==> src/rtl/fetch_stage_pkg.sv <==
// Shared definitions for the IF stage: next-PC select encodings, address map defaults
// and the branch offset helper.
package fetch_stage_pkg;

  typedef enum logic [1:0] {
    NPC_SEQ = 2'b00,
    NPC_BR  = 2'b01,
    NPC_J   = 2'b10,
    NPC_JR  = 2'b11
  } npc_sel_e;

  localparam logic [31:0] RESET_PC_DEF = 32'h0000_3000;
  localparam logic [31:0] IM_BASE_DEF  = 32'h0000_3000;
  localparam int          IM_DEPTH_DEF = 1024;
  localparam logic [31:0] NOP          = 32'h0000_0000;

  // Word offset of a beq-style branch: sign-extended and scaled to bytes.
  function automatic logic [31:0] br_offset(input logic [15:0] imm16);
    return {{14{imm16[15]}}, imm16, 2'b00};
  endfunction

endpackage

==> src/rtl/npc_calc.sv <==
// Combinational next-PC selection: sequential, taken branch, j/jal and jr.
module npc_calc
  import fetch_stage_pkg::*;
(
  input  logic [31:0] pc_f,
  input  logic [31:0] pc_d,
  input  logic        valid_d,
  input  npc_sel_e    npc_sel,
  input  logic        br_taken,
  input  logic [15:0] imm16,
  input  logic [25:0] index26,
  input  logic [31:0] reg_rs,
  output logic [31:0] npc
);

  logic [31:0] pc_seq;
  logic [31:0] pc_br;

  assign pc_seq = pc_f + 32'd4;
  assign pc_br  = pc_d + 32'd4 + br_offset(imm16);

  // NOTE: npc gets a default first so no path through the case can infer a latch.
  always_comb begin
    npc = pc_seq;
    // A bubble in ID carries no redirect, whatever its control fields say.
    if (valid_d) begin
      case (npc_sel)
        NPC_SEQ: npc = pc_seq;
        NPC_BR:  npc = br_taken ? pc_br : pc_seq;
        NPC_J:   npc = {pc_d[31:28], index26, 2'b00};
        NPC_JR:  npc = reg_rs;
        default: npc = pc_seq;
      endcase
    end
  end

endmodule

==> src/rtl/fetch_stage.sv <==
// MIPS IF stage: PC register, IM address, and the IF/ID pipeline register.
// Redirects come from ID and land after the delay slot, which is never flushed.
module fetch_stage
  import fetch_stage_pkg::*;
#(
  parameter logic [31:0] RESET_PC = RESET_PC_DEF,
  parameter logic [31:0] IM_BASE  = IM_BASE_DEF,
  parameter int          IM_DEPTH = IM_DEPTH_DEF
) (
  input  logic        clk,
  input  logic        reset,
  input  logic        Stall,
  input  logic [1:0]  NPCSel,
  input  logic        BrTaken,
  input  logic [15:0] Imm16_D,
  input  logic [25:0] Index26_D,
  input  logic [31:0] RegRs_D,
  output logic [31:0] IM_Addr,
  input  logic [31:0] IM_Instr,
  output logic [31:0] Instr_D,
  output logic [31:0] PC_D,
  output logic [31:0] PC8_D,
  output logic        Valid_D,
  output logic        AddrErr_D
);

  localparam logic [31:0] IM_END = IM_BASE + 32'(4 * IM_DEPTH);

  logic [31:0] pc_f;
  logic [31:0] npc;
  logic [31:0] instr_f;
  logic        err_f;

  assign IM_Addr = pc_f;
  assign err_f   = (pc_f[1:0] != 2'b00) || (pc_f < IM_BASE) || (pc_f >= IM_END);
  assign instr_f = err_f ? NOP : IM_Instr;

  npc_calc u_npc_calc (
    .pc_f     (pc_f),
    .pc_d     (PC_D),
    .valid_d  (Valid_D),
    .npc_sel  (npc_sel_e'(NPCSel)),
    .br_taken (BrTaken),
    .imm16    (Imm16_D),
    .index26  (Index26_D),
    .reg_rs   (RegRs_D),
    .npc      (npc)
  );

  // NOTE: reset sits in the sensitivity list and is tested first, so it acts at once and overrides Stall.
  always_ff @(posedge clk or posedge reset) begin
    if (reset) begin
      pc_f      <= RESET_PC;
      Instr_D   <= NOP;
      PC_D      <= '0;
      PC8_D     <= '0;
      Valid_D   <= 1'b0;
      AddrErr_D <= 1'b0;
    end else if (!Stall) begin
      pc_f      <= npc;
      Instr_D   <= instr_f;
      PC_D      <= pc_f;
      PC8_D     <= pc_f + 32'd8;
      Valid_D   <= 1'b1;
      AddrErr_D <= err_f;
    end
  end

endmodule

==> config.mk <==
export PLATFORM = asap7
export DESIGN_NAME = fetch_stage
export DESIGN_NICKNAME = d
export VERILOG_FILES = /design/src/rtl/fetch_stage_pkg.sv /design/src/rtl/npc_calc.sv /design/src/rtl/fetch_stage.sv
export SDC_FILE = /design/constraint.sdc
export NUM_CORES = 1
export LEC_CHECK = 0
export BUFFER_PORTS_ARGS = -buffer_cell BUFx4_ASAP7_75t_R
export CORE_ASPECT_RATIO = 1.75
export CORE_MARGIN = 0.5
export CORE_UTILIZATION = 35
export CORNER = BC
export CTS_CLUSTER_DIAMETER = 40
export CTS_CLUSTER_SIZE = 28
export DETAILED_ROUTE_END_ITERATION = 8
export GPL_TIMING_DRIVEN = 0
export MAX_ROUTING_LAYER = M5
export PLACE_DENSITY = 0.59
export SLEW_MARGIN = 20
export SYNTH_ARGS = -nofsm -noshare
export SYNTH_HDL_FRONTEND = slang
export SYNTH_SLANG_ARGS = --single-unit
==> constraint.sdc <==
# times in ps, capacitances in fF
create_clock -name clk -period 340 [get_ports clk]
set_input_delay 51 -clock clk [delete_from_list [all_inputs] [get_ports clk]]
set_output_delay 51 -clock clk [all_outputs]
set_load 2 [all_outputs]
### Yosys cells after proc, flatten, opt, wreduce, memory -nomap -nowiden

Index checks and enable logic that the tools add are counted.

* register bits: 130
* input bits: 112
* output and inout port bits: 130
* word-level logic and storage cells: 23

* add/sub/neg operators: 4
* order comparisons: 2
* equal/unequal tests: 3
* muxes and demuxes: 4
* reductions and logical operators: 4

Operator list (count)
* case mux 32 bit (4 select lines): 1
* 2-to-1 mux 32 bit: 3
* adder 32 x 3 -> 32 bit, second input constant: 2
* adder 32 bit: 1
* adder 32 x 4 -> 32 bit, second input constant: 1
* greater-or-equal comparator 32 x 15 -> 1 bit, second input constant: 1
* < comparator 32 x 14 -> 1 bit, second input constant: 1
* == test 2 bit, second input constant: 2
* == test 2 x 1 -> 1 bit, second input constant: 1
* zero test 2 bit: 1
* logical OR 1 bit: 2
* nonzero test 2 bit: 1

### Depth between registers and ports, before layout

Gate-level depths: netlist (run 1).

* word-level depth: 5
* gate-level depth with buffers: 14
* gate-level depth less buffers: 11

### Hierarchy

A second synthesis (run 1) with hierarchy kept.

* cell total of the unflattened synthesis: 1210
* area total of the unflattened synthesis: 154.242 um^2

By module, submodules not included
* fetch_stage: instances 1, cells each 589, area an instance 87.028 um^2
* npc_calc: instances 1, cells each 621, area an instance 67.214 um^2

### Worst setup path after synthesis (run 1)

No wires, ideal clock.

* path kind: reg-to-reg
* from: register pc_f[7], in the netlist IM_Addr[7]
* to: register pc_f[30], in the netlist IM_Addr[30]
* arrival: 361.3 ps
* required time: 334.2 ps
* slack: -27.1 ps
* cell stages (with the launch flop): 14
* clock period less this slack: 367.1 ps
* path through: DFFASRHQNx1 > BUFx6f > OR5x1 > OR5x1 > BUFx6f > OR3x1 > BUFx6f > OR4x2 > OR3x1 > OR2x6 > XNOR2x1 > AO221x1 > OA211x2 > AO221x1

* longest elaborated chain between the ends: 4

RTL lines
* from (decl): RTL line fetch_stage.sv:29 `logic [31:0] pc_f;`
* from (signal assigned): RTL line fetch_stage.sv:60 `pc_f <= npc;`
* adder 32 x 3 -> 32 bit *: RTL line npc_calc.sv:19 `assign pc_seq = pc_f + 32'd4;`
* 2-to-1 mux 32 bit: RTL line npc_calc.sv:29 `NPC_BR: npc = br_taken ? pc_br : pc_seq;`
* case mux 32 bit (4 select lines): RTL line npc_calc.sv:27 `case (npc_sel)`
* 2-to-1 mux 32 bit *: RTL line npc_calc.sv:26 `if (valid_d) begin`

Every way passes the cells marked *; elsewhere a longest branch is shown, timed or not.
A chain may end at the register's enable or synchronous reset.

### Worst setup path in the final report (run 1)

* from: register pc_f[3], in the netlist IM_Addr[3]
* to: register pc_f[30], in the netlist IM_Addr[30]

The elaborated chain is that of the path after synthesis.

==> key figures, run 1 <==
Routing
  – Number of DRC violations after detailed-routing iteration 0: roughly 240
  – Post-route antenna net violation count: 0
  – DRT Pass-1 Iters: 4
  – Vias: 12400
  – Sum of routed wire length over all layers: around 4500 um
  – Via-to-Cell Ratio: around 7
  – DR WL/cell: 2.52 um
  – Drt drc: 0

Timing
  – Fin. max-slew vios: 0
  – RSZ-0062 raised after global routing: true
  – Final clock period utilization by the worst path: approximately 99%
  – Worst clock skew: slightly above 5 ps
  – Slew margin rel.: roughly two thirds
  – Worst Max-Slew Pin Slew: between 100 and 150 ps
  – Final worst path period need: 338 ps
  – Top achievable clock speed: approximately 3000 MHz
  – Final hold slack: just under 9 ps
  – Count of final setup violators: 0
  – Total Negative Setup Slacks: 0 ps
  – Final hold violation count: 0

Clocking
  – Clock transition at the registers of the reported paths: about 10 ps
  – Number of sinks driven by the clock tree: 127
  – H-tree depth: 4
  – Number of clock buffers inserted by TritonCTS: 17
  – Clock tree from TritonCTS: built
  – Cell at the root of the clock tree: BUFx8_ASAP7_75t_R
  – Clock buffer depth: 2
  – Hold buffer count at cts: 0
  – Latest clock arrival within the worst-skew pair: a little over 60 ps

Global route
  – Gr usage total: between 10% and 20%
  – Number of global-route vias before repair: 11400
  – Global-route wire length before repair: between 6000 and 7000 um
  – Sum of overflow across all layers after global routing: 0
  – Pin count of the biggest net entering global routing: 52

Setup path
  – CP max stage cell: DFFASRHQNx1_ASAP7_75t_R
  – Cell type group with the largest total delay on the critical path: simple AND/OR/NAND/NOR gates
  – Kind of start point of the critical path: register
  – Worst EP arrival: 391 ps
  – Startpoint-to-endpoint class of the critical path: reg -> reg
  – Buf+Inv Stages, Crit Path: 1
  – Nature of the critical path endpoint: register
  – Cell-by-cell trace of the critical path: BUFx6f > OR5x1 > OR5x1 > OR3x2 > OR4x2 > OR3x1 > OR2x6 > XNOR2x1 > AO221x1 > OA211x2 > AO221x1
  – Largest driver fanout on the critical path: 5
  – CP required: between 300 and 400 ps
  – Largest incremental delay on the critical path: 42 ps

Synth
  – Prevailing post-synth register cell: DFFASRHQNx1_ASAP7_75t_R
  – Share of synthesized area occupied by flip-flops and latches: around a third
  – Total of flip-flops plus latches after synthesis: between 100 and 150
  – Cell count after synthesis: between 1000 and 1500
  – Average footprint of a synthesized cell: approximately 0.13 um^2
  – Number of unique standard cell types used by synthesis: 41
  – Top-area cell type share of the netlist area: between 30 and 40%
  – Cell Area, Synth: roughly 150 um^2
  – Dominant cells by area after synthesis: DFFASRHQNx1_ASAP7_75t_R (33%), AO21x1_ASAP7_75t_R (7.3%), XNOR2x2_ASAP7_75t_R (7.0%)
  – Most area-hungry cell type in the Yosys netlist: DFFASRHQNx1_ASAP7_75t_R
  – YS warnings: 1
  – FFs w/ async S/R, synth: 100%

Placed design
  – Global placer's final weighted congestion: around 0.62
  – Quantity of I/O buffers inserted on ports: ~240
  – Post-detailed-placement cell area: 183 um^2
  – Dpl hpwl: roughly 3600 um

Power and ir drop
  – Max rail drop VDD: between 0.005 and 0.006 V
  – Pwr Density: roughly 13000 nW/um^2
  – Leakage: about 110 nW
  – Power consumption: 2.52 mW

Floorplan
  – # IOs: between 200 and 250
  – Die Ht: approximately 28 um
  – Placement row count: 100
  – Die outline area: roughly 460 um^2
  – Die width: approximately 16 um
  – CORE AREA: between 400 and 500 um^2
  – Starting Density: between 30% and 40%

Layout
  – Area delta synth->final: 30.7%
  – Antenna Diode Count: 0
  – Final instance area: ~190 um^2
  – Fraction of the core area covered by cells at the end of the flow: a little under half
  – Fraction of layout cells with a size suffix above 1: between 40% and 50%
  – Nets: around 1700

Run
  – Number of max-cap violations: 0

Run status
  – Outcome: complete, no violations

Hold path
  – Worst hold path type: in -> reg
power by group:
part           leakage (nW)  internal, mW  switching (mW)
Sequential             14.3         0.524          0.0549
Clock                  6.77         0.514           0.312
Combinational          90.5         0.597           0.520
cells by family (layout without fill, tap and decap cells):
family	count (synthesis)	count (layout)	synth area share (%)
AO/OA/AOI/OAI	369	369	27.5
XOR/XNOR	84	84	9.23
other	1	127	0.0299
flip-flops	127	127	32.9
buffers and inverters	253	541	9.58
AND/OR/NAND/NOR	325	325	20.1
adder cells (fa/ha/maj)	7	7	0.677
placed cells by master (no fill, tap or decap), types with 22 or more instances in the layout:
| cell | synthesis | layout |
|---|---|---|
| BUFx4_ASAP7_75t_R | 0 | 237 |
| INVx1_ASAP7_75t_R | 161 | 160 |
| DFFASRHQNx1_ASAP7_75t_R | 127 | 127 |
| TIEHIx1_ASAP7_75t_R | 1 | 127 |
| AO21x1_ASAP7_75t_R | 122 | 122 |
| BUFx2_ASAP7_75t_R | 87 | 86 |
| AND2x2_ASAP7_75t_R | 84 | 84 |
| NAND2x1_ASAP7_75t_R | 76 | 76 |
| OA21x2_ASAP7_75t_R | 73 | 73 |
| XNOR2x2_ASAP7_75t_R | 64 | 64 |
| OR3x1_ASAP7_75t_R | 51 | 48 |
| AO22x1_ASAP7_75t_R | 45 | 45 |
| AO32x1_ASAP7_75t_R | 40 | 40 |
| AND3x1_ASAP7_75t_R | 34 | 34 |
| OAI21x1_ASAP7_75t_R | 25 | 25 |
| OA211x2_ASAP7_75t_R | 22 | 22 |
worst reg2reg max path: cells and delay by family, from the launching register on:
kind / cells / stage delay [ps]
xor gates and xnor gates: 1 / 16
buffers and inverters: 1 / 16
and+or+nand+nor: 6 / 187
AOI/OAI and AO/OA: 3 / 69
DFF: 1 / 42
area by class of cell:
cell class	instances	area (um^2)
tie	127	5.55
fill	2263	224
multi-input combinational	785	84.2
sequential	127	48.1
clock inverter	13	1.43
clock buffer	19	5.77
timing repair buffer	259	26.6
inverter	161	7.09
buffer	89	6.71
tap	200	5.83
repair_timing:
action,4_1_cts,5_1_grt
cloned,0,0
endpoints found under the setup margin,10,8
endpoints found under the hold margin,0,0
setup buffers,14,7
gates resized for setup,3,2
pin swaps,6,12
metal layers:
metal | share of wire [%] | GRT usage (%) | wire length [um] | vias to the layer above
M1 | - | - | - | 4669
M3 | 55 | 27.0 | 2470 | 727
M5 | 2.5 | 2.44 | 111 | 0
M4 | 9.0 | 2.37 | 403 | 113
M7 | 0 | - | 0 | -
M6 | 0 | - | 0 | 0
M2 | 33 | 24.3 | 1500 | 6909
registers in the layout, summed over array words and instances, names as in the netlist:
signal / flops
AddrErr_D: 1
IM_Addr: 32
Instr_D: 32
PC8_D: 29
PC_D: 32
Valid_D: 1
worst paths after layout:
path,startpoint,endpoint,slack [ps],depth (start not counted)
max in group asynchronous,reset,IM_Addr[12],213,4
worst min-delay path,IM_Instr[18],Instr_D[18],9,2
min in group asynchronous,reset,Instr_D[18],12,2
worst min register to register,AddrErr_D,AddrErr_D,39,1
worst max register to register,IM_Addr[3],IM_Addr[30],2,11
worst max-delay path,IM_Addr[3],IM_Addr[30],2,11
metrics by stage:
stage,setup WS [ps],std cells
after floorplan,-26.2,1292
after global routing,-3.30,1780
after global placement,-48.1,1729
after CTS,-12.0,1777
after detailed placement,-49.0,1731
final,2.09,1780
Yosys cell counts (25+ instances only):
| master | n |
|---|---|
| OAI21x1_ASAP7_75t_R | 25 |
| AO21x1_ASAP7_75t_R | 122 |
| INVx1_ASAP7_75t_R | 161 |
| AO32x1_ASAP7_75t_R | 40 |
| DFFASRHQNx1_ASAP7_75t_R | 127 |
| BUFx2_ASAP7_75t_R | 87 |
| NAND2x1_ASAP7_75t_R | 76 |
| OA21x2_ASAP7_75t_R | 73 |
| OR3x1_ASAP7_75t_R | 51 |
| AND3x1_ASAP7_75t_R | 34 |
| AO22x1_ASAP7_75t_R | 45 |
| XNOR2x2_ASAP7_75t_R | 64 |
| AND2x2_ASAP7_75t_R | 84 |
Note: power is estimated with default switching activity, not from simulation.
==> run 2: changes to the inputs <==
--- a/config.mk
+++ b/config.mk
@@ -13,9 +13,9 @@
 export CTS_CLUSTER_DIAMETER = 40
 export CTS_CLUSTER_SIZE = 28
 export DETAILED_ROUTE_END_ITERATION = 8
-export GPL_TIMING_DRIVEN = 0
 export MAX_ROUTING_LAYER = M5
 export PLACE_DENSITY = 0.59
+export SKIP_LAST_GASP = 1
 export SLEW_MARGIN = 20
 export SYNTH_ARGS = -nofsm -noshare
 export SYNTH_HDL_FRONTEND = slang
==> key figures, run 2 (synthesized netlist as in run 1, its figures left out) <==
Setup path
  – Depth of the worst register-to-register path: 11
  – Worst EP arrival: roughly 380 ps
  – CP required: 383 ps
  – Reg2reg end: IM_Addr[21]
  – Kind of start point of the critical path: register
  – Register-to-Register Setup Slack: between 7 and 8 ps
  – Critical register-to-register path startpoint: IM_Addr[5]
  – Nature of the critical path endpoint: register
  – Worst setup path startpoint: IM_Addr[5]
  – Largest driver fanout on the critical path: 8
  – Startpoint-to-endpoint class of the critical path: reg -> reg

Layout
  – Number of non-filler instances in the completed layout: 1720
  – Fill cell total of the finished layout: approximately 2300
  – Commonest non-fill, non-tap cell in the layout: BUFx4_ASAP7_75t_R
  – Area delta synth->final: 27.9%
  – Antenna Diode Count: 0
  – Nets: 1620
  – Final instance area: around 190 um^2
  – Fraction of layout cells with a size suffix above 1: between 40% and 50%
  – Fraction of the core area covered by cells at the end of the flow: 45.0%
  – Leading cell types in the layout, fill and taps excluded: BUFx4_ASAP7_75t_R (241), INVx1_ASAP7_75t_R (160), DFFASRHQNx1_ASAP7_75t_R (127), TIEHIx1_ASAP7_75t_R (127), AO21x1_ASAP7_75t_R (122)

Run status
  – Outcome: complete, no violations

Timing
  – Top achievable clock speed: approximately 3000 MHz
  – Fin. max-slew vios: 0
  – Final hold violation count: 0
  – Final clock period utilization by the worst path: a little over nine tenths
  – Slew margin rel.: between 50% and 60%
  – RSZ-0062 raised after global routing: false
  – Final worst path period need: roughly 330 ps
  – Count of final setup violators: 0
  – Slack of the critical path: 7.65 ps
  – Worst Max-Slew Pin Slew: approximately 150 ps
  – Worst clock skew: roughly 7.0 ps

Run
  – Number of max-cap violations: 0

Routing
  – Via-to-Cell Ratio: between 6 and 7
  – Amount of wire on M3 after detailed routing: roughly 2100 um
  – Total routed wire length on the M2 layer: around 1400 um
  – M4 wire length: 313 um
  – DRT Pass-1 Iters: 4
  – Post-route antenna net violation count: 0
  – Sum of routed wire length over all layers: between 3000 and 4000 um
  – Drt drc: 0
  – DR WL/cell: roughly 2.3 um
  – Number of DRC violations after detailed-routing iteration 0: approximately 240
  – Vias: 11900

Global route
  – Pin count of the biggest net entering global routing: 57
  – Number of global-route vias before repair: ~11000
  – Gr usage total: between 10% and 20%
  – Sum of overflow across all layers after global routing: 0
  – Global-route wire length before repair: 5950 um

Floorplan
  – Die outline area: 462 um^2
  – # IOs: between 200 and 250
  – Die Ht: ~28 um
  – CORE AREA: 416 um^2
  – Die width: between 15 and 20 um
  – Starting Density: between 30% and 40%
  – Placement row count: 100

Clocking
  – Cell at the root of the clock tree: BUFx8_ASAP7_75t_R
  – Clock buffer depth: 2
  – Post-CTS setup buffers: 0
  – Hold buffer count at cts: 0
  – Latest clock arrival within the worst-skew pair: between 60 and 70 ps
  – Clock transition at the registers of the reported paths: 11 ps
  – Clock tree from TritonCTS: built
  – # resized after CTS: 0
  – H-tree depth: 4
  – Number of clock buffers inserted by TritonCTS: 17
  – Number of sinks driven by the clock tree: approximately 130

Power and ir drop
  – Max rail drop VDD: approximately 0.006 V
  – Share of total power in sequential cells: approximately 25%
  – Switching share of power: a little over a third
  – Power dissipated by switching net loads: roughly 0.9 mW
  – Leakage: 108 nW
  – Internal Power: 1.59 mW
  – Combinational cell fraction of total power: a little over two fifths
  – Share of total power in the clock network: between 30% and 40%
  – Pwr Density: around 13000 nW/um^2

Placed design
  – Quantity of I/O buffers inserted on ports: roughly 240
  – Global placer's final weighted congestion: approximately 0.60
  – Dpl hpwl: 3130 um
  – Total instance count after detailed placement: between 1500 and 2000
  – Pre-CTS setup slack: approximately 8.4 ps
  – Post-detailed-placement cell area: roughly 180 um^2

Hold path
  – Beginning of the worst hold path: IM_Instr[18]
  – Worst hold path type: in -> reg
  – Hold Path Depth: 2
  – Hold Crit Endpoint: Instr_D[18]
-- run 2: cell type report --
cell class	count	area (um^2)	area share, %
multi-input combinational	785	84.1	45.0
sequential	127	48.1	25.7
timing repair buffer	288	28.9	15.5
inverter	161	7.07	3.78
tap	200	5.83	3.12
tie	127	5.55	2.97
clock buffer	17	5.31	2.84
clock inverter	15	2.14	1.15
-- run 2: power by group through the flow --
stage                     combinational (mW)  clock, mW  sequential, mW
after global placement                  1.06          0           0.616
after floorplan                        0.821          0           0.582
final                                   1.06      0.804           0.608
after CTS                               1.06      0.814           0.609
after detailed placement                1.06          0           0.617
after global routing                    1.11      0.835           0.613
-- run 2: routing by layer --
metal	global-route usage, %	share of wire, %
M7	-	0
M6	-	0
M5	2.32	2.5
M4	2.40	8.0
M3	22.6	53
M2	22.6	36
-- run 2: through the flow --
step | total power [mW] | hold slack, ps | setup TNS, ps
after detailed placement | 1.68 | 39.0 | 0
after floorplan | 1.40 | 37.5 | -48.7
after global routing | 2.55 | 2.47 | 0
final | 2.47 | 6.25 | 0
after global placement | 1.67 | 38.7 | 0
after CTS | 2.49 | 2.71 | 0
-- run 2: worst max-delay path, cell delays in order, from the launching register on --
cell and delay (ps):
DFFASRHQNx1_ASAP7_75t_R 43, OR5x1_ASAP7_75t_R 36, OR5x1_ASAP7_75t_R 41, OR3x1_ASAP7_75t_R 31, BUFx3_ASAP7_75t_R 22, OR3x1_ASAP7_75t_R 24
OR2x2_ASAP7_75t_R 23, XNOR2x2_ASAP7_75t_R 22, AO221x1_ASAP7_75t_R 20, OA22x2_ASAP7_75t_R 18, OA21x2_ASAP7_75t_R 15, OA22x2_ASAP7_75t_R 16
-- run 2: worst max-delay path by stage --
stage / endpoint / depth (start not counted)
after floorplan: IM_Addr[30] / 13
after global placement: IM_Addr[27] / 12
after detailed placement: IM_Addr[27] / 12
after CTS: IM_Addr[21] / 11
after global routing: IM_Addr[21] / 11
final: IM_Addr[21] / 11
